==> src/rtl/aum_trit_alu_if.sv <==
// rtl/aum_trit_alu_if.sv - request/result bundle between AUM operand registers, ALU and result bus
// master drives requests and consumes results; slave is the ALU.
interface aum_trit_alu_if #(
  parameter int WIDTH = 8
);
  logic               in_valid;
  logic               in_ready;
  logic [2:0]         op;
  logic [2*WIDTH-1:0] a;
  logic [2*WIDTH-1:0] b;
  logic               out_valid;
  logic               out_ready;
  logic [2*WIDTH-1:0] y;
  logic [1:0]         carry;
  logic               busy;

  modport master (
    output in_valid, op, a, b, out_ready,
    input  in_ready, out_valid, y, carry, busy
  );

  modport slave (
    input  in_valid, op, a, b, out_ready,
    output in_ready, out_valid, y, carry, busy
  );
endinterface

==> src/rtl/aum_trit_alu.sv <==
// rtl/aum_trit_alu.sv - WIDTH-trit AUM vector ALU: trit-wise logic ops and serial balanced-ternary ADD
// Trits are M=00, U=01, A=10 after normalisation, so unsigned compare gives the M<U<A order.
module aum_trit_alu #(
  parameter int WIDTH = 8
) (
  input logic          clk,
  input logic          rst,
  aum_trit_alu_if.slave bus
);
  localparam int VW = 2 * WIDTH;
  localparam int IW = (WIDTH > 1) ? $clog2(WIDTH) : 1;
  localparam logic [1:0] T_M = 2'b00;
  localparam logic [1:0] T_U = 2'b01;
  localparam logic [1:0] T_A = 2'b10;
  localparam logic [2:0] OP_ADD = 3'd7;

  typedef enum logic [1:0] {S_IDLE, S_ADD, S_DONE} state_t;

  state_t          state_q, state_d;
  logic [VW-1:0]   a_q, a_d, b_q, b_d, y_q, y_d;
  logic [1:0]      carry_q, carry_d;
  logic [IW-1:0]   idx_q, idx_d;
  logic [VW-1:0]   a_n, b_n;
  logic [3:0]      step;
  logic            in_ready, accept;

  function automatic logic [VW-1:0] norm_vec(input logic [VW-1:0] v);
    logic [VW-1:0] r;
    r = v;
    for (int i = 0; i < WIDTH; i++) begin
      if (v[2*i +: 2] == 2'b11) r[2*i +: 2] = T_U;
    end
    return r;
  endfunction

  // {carry, digit}: encodings sum to s+3, so each case is one row of the digit/carry table
  function automatic logic [3:0] add_trit(input logic [1:0] x, input logic [1:0] z, input logic [1:0] c);
    logic [2:0] e;
    e = {1'b0, x} + {1'b0, z} + {1'b0, c};
    case (e)
      3'd0:    return {T_M, T_U};
      3'd1:    return {T_M, T_A};
      3'd2:    return {T_U, T_M};
      3'd3:    return {T_U, T_U};
      3'd4:    return {T_U, T_A};
      3'd5:    return {T_A, T_M};
      default: return {T_A, T_U};
    endcase
  endfunction

  function automatic logic [VW-1:0] logic_vec(input logic [2:0] op, input logic [VW-1:0] a, input logic [VW-1:0] b);
    logic [VW-1:0] r;
    logic [1:0]    x, z, mn, mx, xn;
    r = '0;
    for (int i = 0; i < WIDTH; i++) begin
      x  = a[2*i +: 2];
      z  = b[2*i +: 2];
      mn = (x < z) ? x : z;
      mx = (x > z) ? x : z;
      xn = (x == z) ? T_A : ((x != T_U && z != T_U) ? T_M : T_U);
      // T_A - t is trit negation in this encoding
      case (op)
        3'd0:    r[2*i +: 2] = mn;
        3'd1:    r[2*i +: 2] = mx;
        3'd2:    r[2*i +: 2] = T_A - mn;
        3'd3:    r[2*i +: 2] = T_A - mx;
        3'd4:    r[2*i +: 2] = xn;
        3'd5:    r[2*i +: 2] = T_A - xn;
        default: r[2*i +: 2] = T_A - x;
      endcase
    end
    return r;
  endfunction

  assign a_n      = norm_vec(bus.a);
  assign b_n      = norm_vec(bus.b);
  assign in_ready = !rst && ((state_q == S_IDLE) || (state_q == S_DONE && bus.out_ready));
  assign accept   = bus.in_valid && in_ready;

  always_comb begin
    state_d = state_q;
    a_d     = a_q;
    b_d     = b_q;
    y_d     = y_q;
    carry_d = carry_q;
    idx_d   = idx_q;
    step    = '0;
    case (state_q)
      S_ADD: begin
        step                = add_trit(a_q[2*idx_q +: 2], b_q[2*idx_q +: 2], carry_q);
        y_d[2*idx_q +: 2]   = step[1:0];
        carry_d             = step[3:2];
        idx_d               = idx_q + 1'b1;
        if (idx_q == IW'(WIDTH - 1)) state_d = S_DONE;
      end
      S_DONE: begin
        if (bus.out_ready) state_d = S_IDLE;
      end
      default: ;
    endcase
    // trit 0 of an ADD is summed at capture so the result lands WIDTH cycles after accept
    if (accept) begin
      if (bus.op == OP_ADD) begin
        a_d      = a_n;
        b_d      = b_n;
        step     = add_trit(a_n[1:0], b_n[1:0], T_U);
        y_d[1:0] = step[1:0];
        carry_d  = step[3:2];
        idx_d    = IW'(1);
        state_d  = (WIDTH == 1) ? S_DONE : S_ADD;
      end else begin
        y_d     = logic_vec(bus.op, a_n, b_n);
        carry_d = T_U;
        state_d = S_DONE;
      end
    end
  end

  always_ff @(posedge clk) begin
    if (rst) begin
      state_q <= S_IDLE;
      a_q     <= {WIDTH{T_U}};
      b_q     <= {WIDTH{T_U}};
      y_q     <= {WIDTH{T_U}};
      carry_q <= T_U;
      idx_q   <= '0;
    end else begin
      state_q <= state_d;
      a_q     <= a_d;
      b_q     <= b_d;
      y_q     <= y_d;
      carry_q <= carry_d;
      idx_q   <= idx_d;
    end
  end

  assign bus.in_ready  = in_ready;
  assign bus.out_valid = (state_q == S_DONE);
  assign bus.busy      = (state_q == S_ADD);
  assign bus.y         = y_q;
  assign bus.carry     = carry_q;
endmodule

==> src/flat_wrapper.sv <==
// flat-port wrapper written by rule: the top's interface ports become plain ports
module aum_trit_alu_flat 
#(
  parameter int WIDTH = 8
)
  (clk, rst, bus_in_valid, bus_op, bus_a, bus_b, bus_out_ready, bus_in_ready, bus_out_valid, bus_y, bus_carry, bus_busy);
  aum_trit_alu_if #(.WIDTH(WIDTH)) bus_i ();
  input logic clk;
  input logic rst;
  input wire logic [$bits(bus_i.in_valid)-1:0] bus_in_valid;
  input wire logic [$bits(bus_i.op)-1:0] bus_op;
  input wire logic [$bits(bus_i.a)-1:0] bus_a;
  input wire logic [$bits(bus_i.b)-1:0] bus_b;
  input wire logic [$bits(bus_i.out_ready)-1:0] bus_out_ready;
  output wire logic [$bits(bus_i.in_ready)-1:0] bus_in_ready;
  output wire logic [$bits(bus_i.out_valid)-1:0] bus_out_valid;
  output wire logic [$bits(bus_i.y)-1:0] bus_y;
  output wire logic [$bits(bus_i.carry)-1:0] bus_carry;
  output wire logic [$bits(bus_i.busy)-1:0] bus_busy;
  assign bus_i.in_valid = bus_in_valid;
  assign bus_i.op = bus_op;
  assign bus_i.a = bus_a;
  assign bus_i.b = bus_b;
  assign bus_i.out_ready = bus_out_ready;
  assign bus_in_ready = bus_i.in_ready;
  assign bus_out_valid = bus_i.out_valid;
  assign bus_y = bus_i.y;
  assign bus_carry = bus_i.carry;
  assign bus_busy = bus_i.busy;
  aum_trit_alu #(.WIDTH(WIDTH)) u_core (.clk(clk), .rst(rst), .bus(bus_i));
endmodule
==> config.mk <==
export PLATFORM = ihp-sg13g2
export DESIGN_NAME = aum_trit_alu_flat
export DESIGN_NICKNAME = d
export VERILOG_FILES = /design/src/rtl/aum_trit_alu_if.sv /design/src/rtl/aum_trit_alu.sv /design/src/flat_wrapper.sv
export SDC_FILE = /design/constraint.sdc
export NUM_CORES = 1
export LEC_CHECK = 0
export BUFFER_PORTS_ARGS = -buffer_cell sg13g2_buf_4
export CORE_UTILIZATION = 30
export CTS_CLUSTER_SIZE = 7
export DETAILED_ROUTE_END_ITERATION = 12
export PLACE_DENSITY_LB_ADDON = 0.12
export SYNTH_ARGS = -nofsm -noshare
export SYNTH_HDL_FRONTEND = slang
export SYNTH_SLANG_ARGS = --single-unit
export TNS_END_PERCENT = 10
==> constraint.sdc <==
create_clock -name clk -period 3.4 [get_ports clk]
set_input_delay 0.17 -clock clk [delete_from_list [all_inputs] [get_ports clk]]
set_output_delay 0.17 -clock clk [all_outputs]
set_load 0.01 [all_outputs]
==> impl_metrics.yaml, run 1 <==
power_and_ir_drop:
  internal_power_mw: 1.47
  ir_drop_mv: 1.55
  p_leak_nw: 1410
  power_frac_clock_pct: 16.1
  comb_power_share_pct: 40.2
  seqPwrFrac_pct: 43.7
  swShare_pct: 33.6
  switchingPower_mw: 0.747
  p_per_area_mw_per_mm2: 195
global_route:
  grt_start_max_net_pins: 9
  antenna_found_initial: 0
  grt_first_pass_wirelength_um: 42800
  grt_pass1_vias: 6052
  grt_overflow: 0
  track_usage_pct: 7.75
detailed_routing:
  drc: 0
  via_per_inst: 6.42
  routedWlPerCell_um: 30.0
  vias: 6006
  drt-total-wl_um: 28100
  ant_nets: 0
  drt_iter0_drc: 308
  firstDrtPassIters: 5
layout:
  n_fill_cell: 2327
  final_util_pct: 34.0
  num-nets-final: 975
  final_layout_size_suffix_gt1_share_pct: 10.6
  n_antenna_cell: 0
  synthToLayoutAreaGrowth_pct: 10.5
timing:
  skew_ns: 0.00416
  finalHoldViolCount: 0
  finalCriticalPeriod_ns: 2.49
  slew_viol_final: 0
  drv_fanout: 0
  grt_setup_unrepaired: "false"
  fmax_mhz: 402
  tightest_slew_ns: 0.629
  slew_headroom_pct: 74.9
  setup_viol: 0
  fin_ws_ns: 0.915
  setup_tns_ns: 0
  post-route-period-util_pct: 73.1
clock_network:
  cts.sinks: 55
  clock_path_buffers: 2
  cts_buffers: 9
  cts_tree: "built"
  clock_latency_ns: 0.18
  ctsHtreeMaxLevel: 3
  postCtsSetupBuffers: 0
  cts_resized: 0
  hold_buffers: 0
  cts_root_buf: "buf_8"
  clk_pin_slew_ns: 0.03
synthesis:
  ys.flop_type: "dfrbpq_1"
  synth_cell_type_count: 44
  synth_comb_area_leader: "simple AND/OR/NAND/NOR gates"
  syn_avg_cell_area_um2: 12.5
  seq_area_frac_synth_pct: 26.1
  synth_seq_cells: 55
  yosysTopAreaCell: "dfrbpq_1"
  yosys-top-cells-area: "dfrbpq_1, o21ai_1, a21oi_1, nor2_1, nand2_1"
  synth_top_area_share_pct: 26.1
  yosysWarnings: 1
  yosys.area_share.simple_pct: 30.2
  synth_mux_area_share_pct: 5.28
  synth_xor_area_share_pct: 2.39
  synth_compound_area_share_pct: 25.7
  synthCells: 826
  syn_area_mm2: 0.0103
die:
  start_util_pct: 30.7
  coreArea_mm2: 0.0335
  io_pins: 60
  tap-cell-count: 0
  die_area_mm2: 0.0486
  die_x_um: 220
  rows: 48
  die_h_um: 220
setup_path:
  worstSetupPathType: "reg2reg"
  critPathLaunchType: "flip-flop"
  reg2reg_depth: 11
  crit_path_max_fanout: 8
  cp.arrival_ns: 2.51
  worstPathRequired_ns: 3.43
  end_kind: "flip-flop"
outcome:
  status: "finished clean"
placement:
  dp_slack_ns: 0.914
  port_buffers: 59
  place_congestion: 0.494
  hpwlAfterDp_um: 23000
worst_hold_path:
  min_delay_path_depth: 3
  hold_class: "in2reg"
run:
  maxCapViolations: 0
-- metal layers --
layer	up-vias	routed length, um	global-route usage [%]
Metal5	-	0	0
Metal4	0	737	0.0906
Metal3	124	12700	12.4
Metal2	2783	14600	19.2
Metal1	3099	-	-
-- cell usage after synthesis, types with 3 or more instances --
| cell type | instances |
|---|---|
| o21ai_1 | 103 |
| a21oi_1 | 90 |
| nor2_1 | 75 |
| nand2_1 | 64 |
| buf_1 | 61 |
| dfrbpq_1 | 55 |
| or2_1 | 35 |
| nor2b_1 | 33 |
| nand2b_1 | 29 |
| nor3_1 | 29 |
| nand3_1 | 28 |
| a221oi_1 | 27 |
| a22oi_1 | 23 |
| inv_1 | 20 |
| a21o_1 | 18 |
| and2_1 | 17 |
| mux2_1 | 17 |
| nand4_1 | 12 |
| xnor2_1 | 11 |
| buf_4 | 9 |
| buf_8 | 8 |
| mux2_2 | 8 |
| buf_2 | 7 |
| xor2_1 | 6 |
| nand3b_1 | 4 |
| nor4_1 | 4 |
| nand2_2 | 3 |
| nor2_2 | 3 |
| nor3_2 | 3 |
| nor4_2 | 3 |
-- power groups by stage --
stage	Sequential, mW	Clock (mW)	Combinational, mW
2_1_floorplan	0.975	0	0.655
3_3_place_gp	0.982	0	0.907
3_5_place_dp	0.981	0	0.894
4_1_cts	0.973	0.371	0.897
5_1_grt	0.980	0.393	0.991
6_report	0.971	0.358	0.894
-- state kept, by name (all words and copies together), names as in the netlist --
register / count
u_core.idx_q: 3
u_core.b_q: 16
u_core.bus.y: 16
u_core.a_q: 16
u_core.bus.carry: 2
u_core.state_q: 2
-- final cells by class --
cell class	count	area [um2]	area share (%)
Multi-Input combinational cell	660	6560	57.6
Sequential cell	55	2690	23.7
Timing Repair Buffer	132	1390	12.2
Tie cell	55	399	3.50
Clock buffer	9	212	1.86
Inverter	23	134	1.18
Clock inverter	1	5.44	0.0478
-- layout by cell type (no fill, tap or decap), types with 2 or more instances in the layout --
master,count
nor2_1,75
nand3_1,28
nor2_2,3
and3_1,2
nor3_1,29
buf_1,72
buf_8,9
nor4_1,4
nor4_2,3
nor3_2,3
a21o_1,18
mux2_1,17
nand4_1,12
a21oi_1,90
and2_1,17
or3_1,2
nand3b_1,4
or3_2,2
inv_1,21
a22oi_1,23
xor2_1,6
xnor2_1,11
a221oi_1,27
nor2b_1,33
or2_1,35
nand2_1,64
nand2b_1,29
tiehi,55
mux4_1,2
a21oi_2,2
inv_2,2
buf_4,59
nand2_2,3
mux2_2,8
o21ai_1,103
dfrbpq_1,55
-- worst paths after layout --
check	from	to	slack [ns]
max	u_core.idx_q[1]	u_core.bus.y[14]	0.91
min	bus_a[1]	u_core.a_q[1]	0.23
max reg2reg	u_core.idx_q[1]	u_core.bus.y[14]	0.91
min reg2reg	u_core.a_q[1]	u_core.a_q[1]	0.30
-- through the flow --
stage	area, um2	hold WS, ns	total power, mW	std cells
2_1_floorplan	10700	0.274	1.63	880
3_3_place_gp	11200	0.288	1.89	925
3_5_place_dp	11200	0.294	1.88	925
4_1_cts	11400	0.210	2.24	935
5_1_grt	11400	0.212	2.36	935
6_report	11400	0.229	2.22	935
-- critical path, cell delays in order (launching register included) --
cell and delay [ns]:
dfrbpq_1 0.23, buf_1 0.18, buf_1 0.19, or3_2 0.13, o21ai_1 0.07, o21ai_1 0.24
a22oi_1 0.22, buf_1 0.19, a21oi_1 0.11, o21ai_1 0.06, a221oi_1 0.53, a221oi_1 0.19
-- logic make-up after synthesis --
family | after synthesis
compound gates | 263
xor+xnor | 17
buf+inv | 110
flops | 55
mux | 27
other cells | 1
simple gates | 353
Note: power is estimated with default switching activity, not from simulation.
==> inputs of run 2 (changes only) <==
==> constraint.sdc (replaced) <==
create_clock -name clk -period 2.2 [get_ports clk]
set_input_delay 0.11 -clock clk [delete_from_list [all_inputs] [get_ports clk]]
set_output_delay 0.11 -clock clk [all_outputs]
set_load 0.01 [all_outputs]
==> impl_metrics.yaml, run 2 (same netlist as run 1, synthesis figures left out) <==
outcome:
  status: "finished clean"
timing:
  fmax_mhz: 489
  finalHoldViolCount: 0
  setup_tns_ns: 0
  skew_ns: 0.00404
  tightest_slew_ns: 0.356
  slew_headroom_pct: 85.8
  drv_fanout: 0
  grt_setup_unrepaired: "true"
  post-route-period-util_pct: 92.9
  slew_viol_final: 0
  setup_viol: 0
  fin_ws_ns: 0.157
  finalCriticalPeriod_ns: 2.04
clock_network:
  clock_latency_ns: 0.18
  clock_path_buffers: 2
  clk_pin_slew_ns: 0.03
  cts_tree: "built"
  ctsHtreeMaxLevel: 3
  cts.sinks: 55
  hold_buffers: 0
  cts_buffers: 9
  cts_root_buf: "buf_8"
die:
  tap-cell-count: 0
  die_x_um: 220
  io_pins: 60
  rows: 48
  die_area_mm2: 0.0486
  coreArea_mm2: 0.0335
  die_h_um: 220
  start_util_pct: 30.7
global_route:
  track_usage_pct: 7.66
  grt_overflow: 0
  antenna_found_initial: 0
  grt_start_max_net_pins: 9
  grt_first_pass_wirelength_um: 42200
  grt_pass1_vias: 5996
power_and_ir_drop:
  p_leak_nw: 1400
  totalPowerFinal_mw: 3.47
  p_per_area_mw_per_mm2: 301
  ir_drop_mv: 5.90
setup_path:
  cp_top_family: "compound AO/OA/AOI/OAI gates"
  slowest_delay_ns: 0.25
  path_cells: "buf_2 > nand2b_1 > or2_1 > a21o_1 > buf_2 > a21oi_1 > nand2_1 > o21ai_1 > a221oi_1 > buf_2 > a221oi_1"
  end_kind: "flip-flop"
  critPathMostFrequentCell: "buf_2"
  crit_buf_inv: 3
  worstSetupPathType: "reg2reg"
  crit_slowest_cell: "dfrbpq_1"
  critPathLaunchType: "flip-flop"
  cp.arrival_ns: 2.08
  crit_path_max_fanout: 8
  worstPathRequired_ns: 2.23
detailed_routing:
  wl_metal3_um: 12400
  drc: 0
  via_per_inst: 6.33
  routedWlPerCell_um: 29.4
  wl_metal2_um: 14700
  drt-total-wl_um: 27900
  firstDrtPassIters: 4
  ant_nets: 0
  vias: 6011
  drt_iter0_drc: 393
  wl_metal4_um: 817
placement:
  place_congestion: 0.489
  dp_slack_ns: 0.129
  hpwlAfterDp_um: 23300
  port_buffers: 59
worst_hold_path:
  hold_class: "in2reg"
run:
  maxCapViolations: 0
layout:
  synthToLayoutAreaGrowth_pct: 11.8
  n_antenna_cell: 0
  num-nets-final: 989
  mostFrequentLayoutCell: "o21ai_1"
  final_layout_size_suffix_gt1_share_pct: 11.3
  final_cell_mix: "o21ai_1, a21oi_1, buf_1, nor2_1, nand2_1"
==> run 2: worst paths after layout <==
kind	start	endpoint	slack (ns)	cells after the start
min	rst	u_core.idx_q[0]	0.1	2
min reg2reg	u_core.a_q[13]	u_core.a_q[13]	0.30	2
max	u_core.idx_q[1]	u_core.bus.y[4]	0.16	11
max reg2reg	u_core.idx_q[1]	u_core.bus.y[4]	0.16	11
==> run 2: layer usage <==
metal / global-route usage [%] / part of all wire [%] / up-vias
Metal1: - / - / 3122
Metal2: 19.1 / 53 / 2766
Metal3: 12.2 / 44 / 123
Metal4: 0 / 2.9 / 0
Metal5: 0 / 0 / -
==> run 2: final cells by class <==
| type | instances | area (um2) |
|---|---|---|
| fill | 2322 | 22000 |
| multi-input combinational | 660 | 6560 |
| sequential | 55 | 2690 |
| timing repair buffer | 146 | 1520 |
| tie | 55 | 399 |
| clock buffer | 9 | 212 |
| inverter | 23 | 134 |
| clock inverter | 1 | 5.44 |
==> run 2: metrics by stage <==
step / std cells / util (%) / hold WS, ns / area (um2)
finish: 949 / 34.4 / 0.0956 / 11500
global route: 949 / 34.4 / 0.0781 / 11500
CTS: 949 / 34.4 / 0.0834 / 11500
detailed placement: 939 / 33.7 / 0.292 / 11300
global placement: 939 / 33.7 / 0.288 / 11300
floorplan: 880 / - / 0.257 / 10700
==> run 2: what timing repair did <==
action                     4_1_cts  5_1_grt
setup endpoints to repair        0        9
setup buffers                    0        0
hold endpoints to repair         0        0
gates resized for setup          0        1
==> run 2: where the power goes <==
part	switching, mW	internal [mW]
combinational	0.843	0.550
sequential	0.0698	1.45
clock	0.252	0.303
total	1.16	2.30
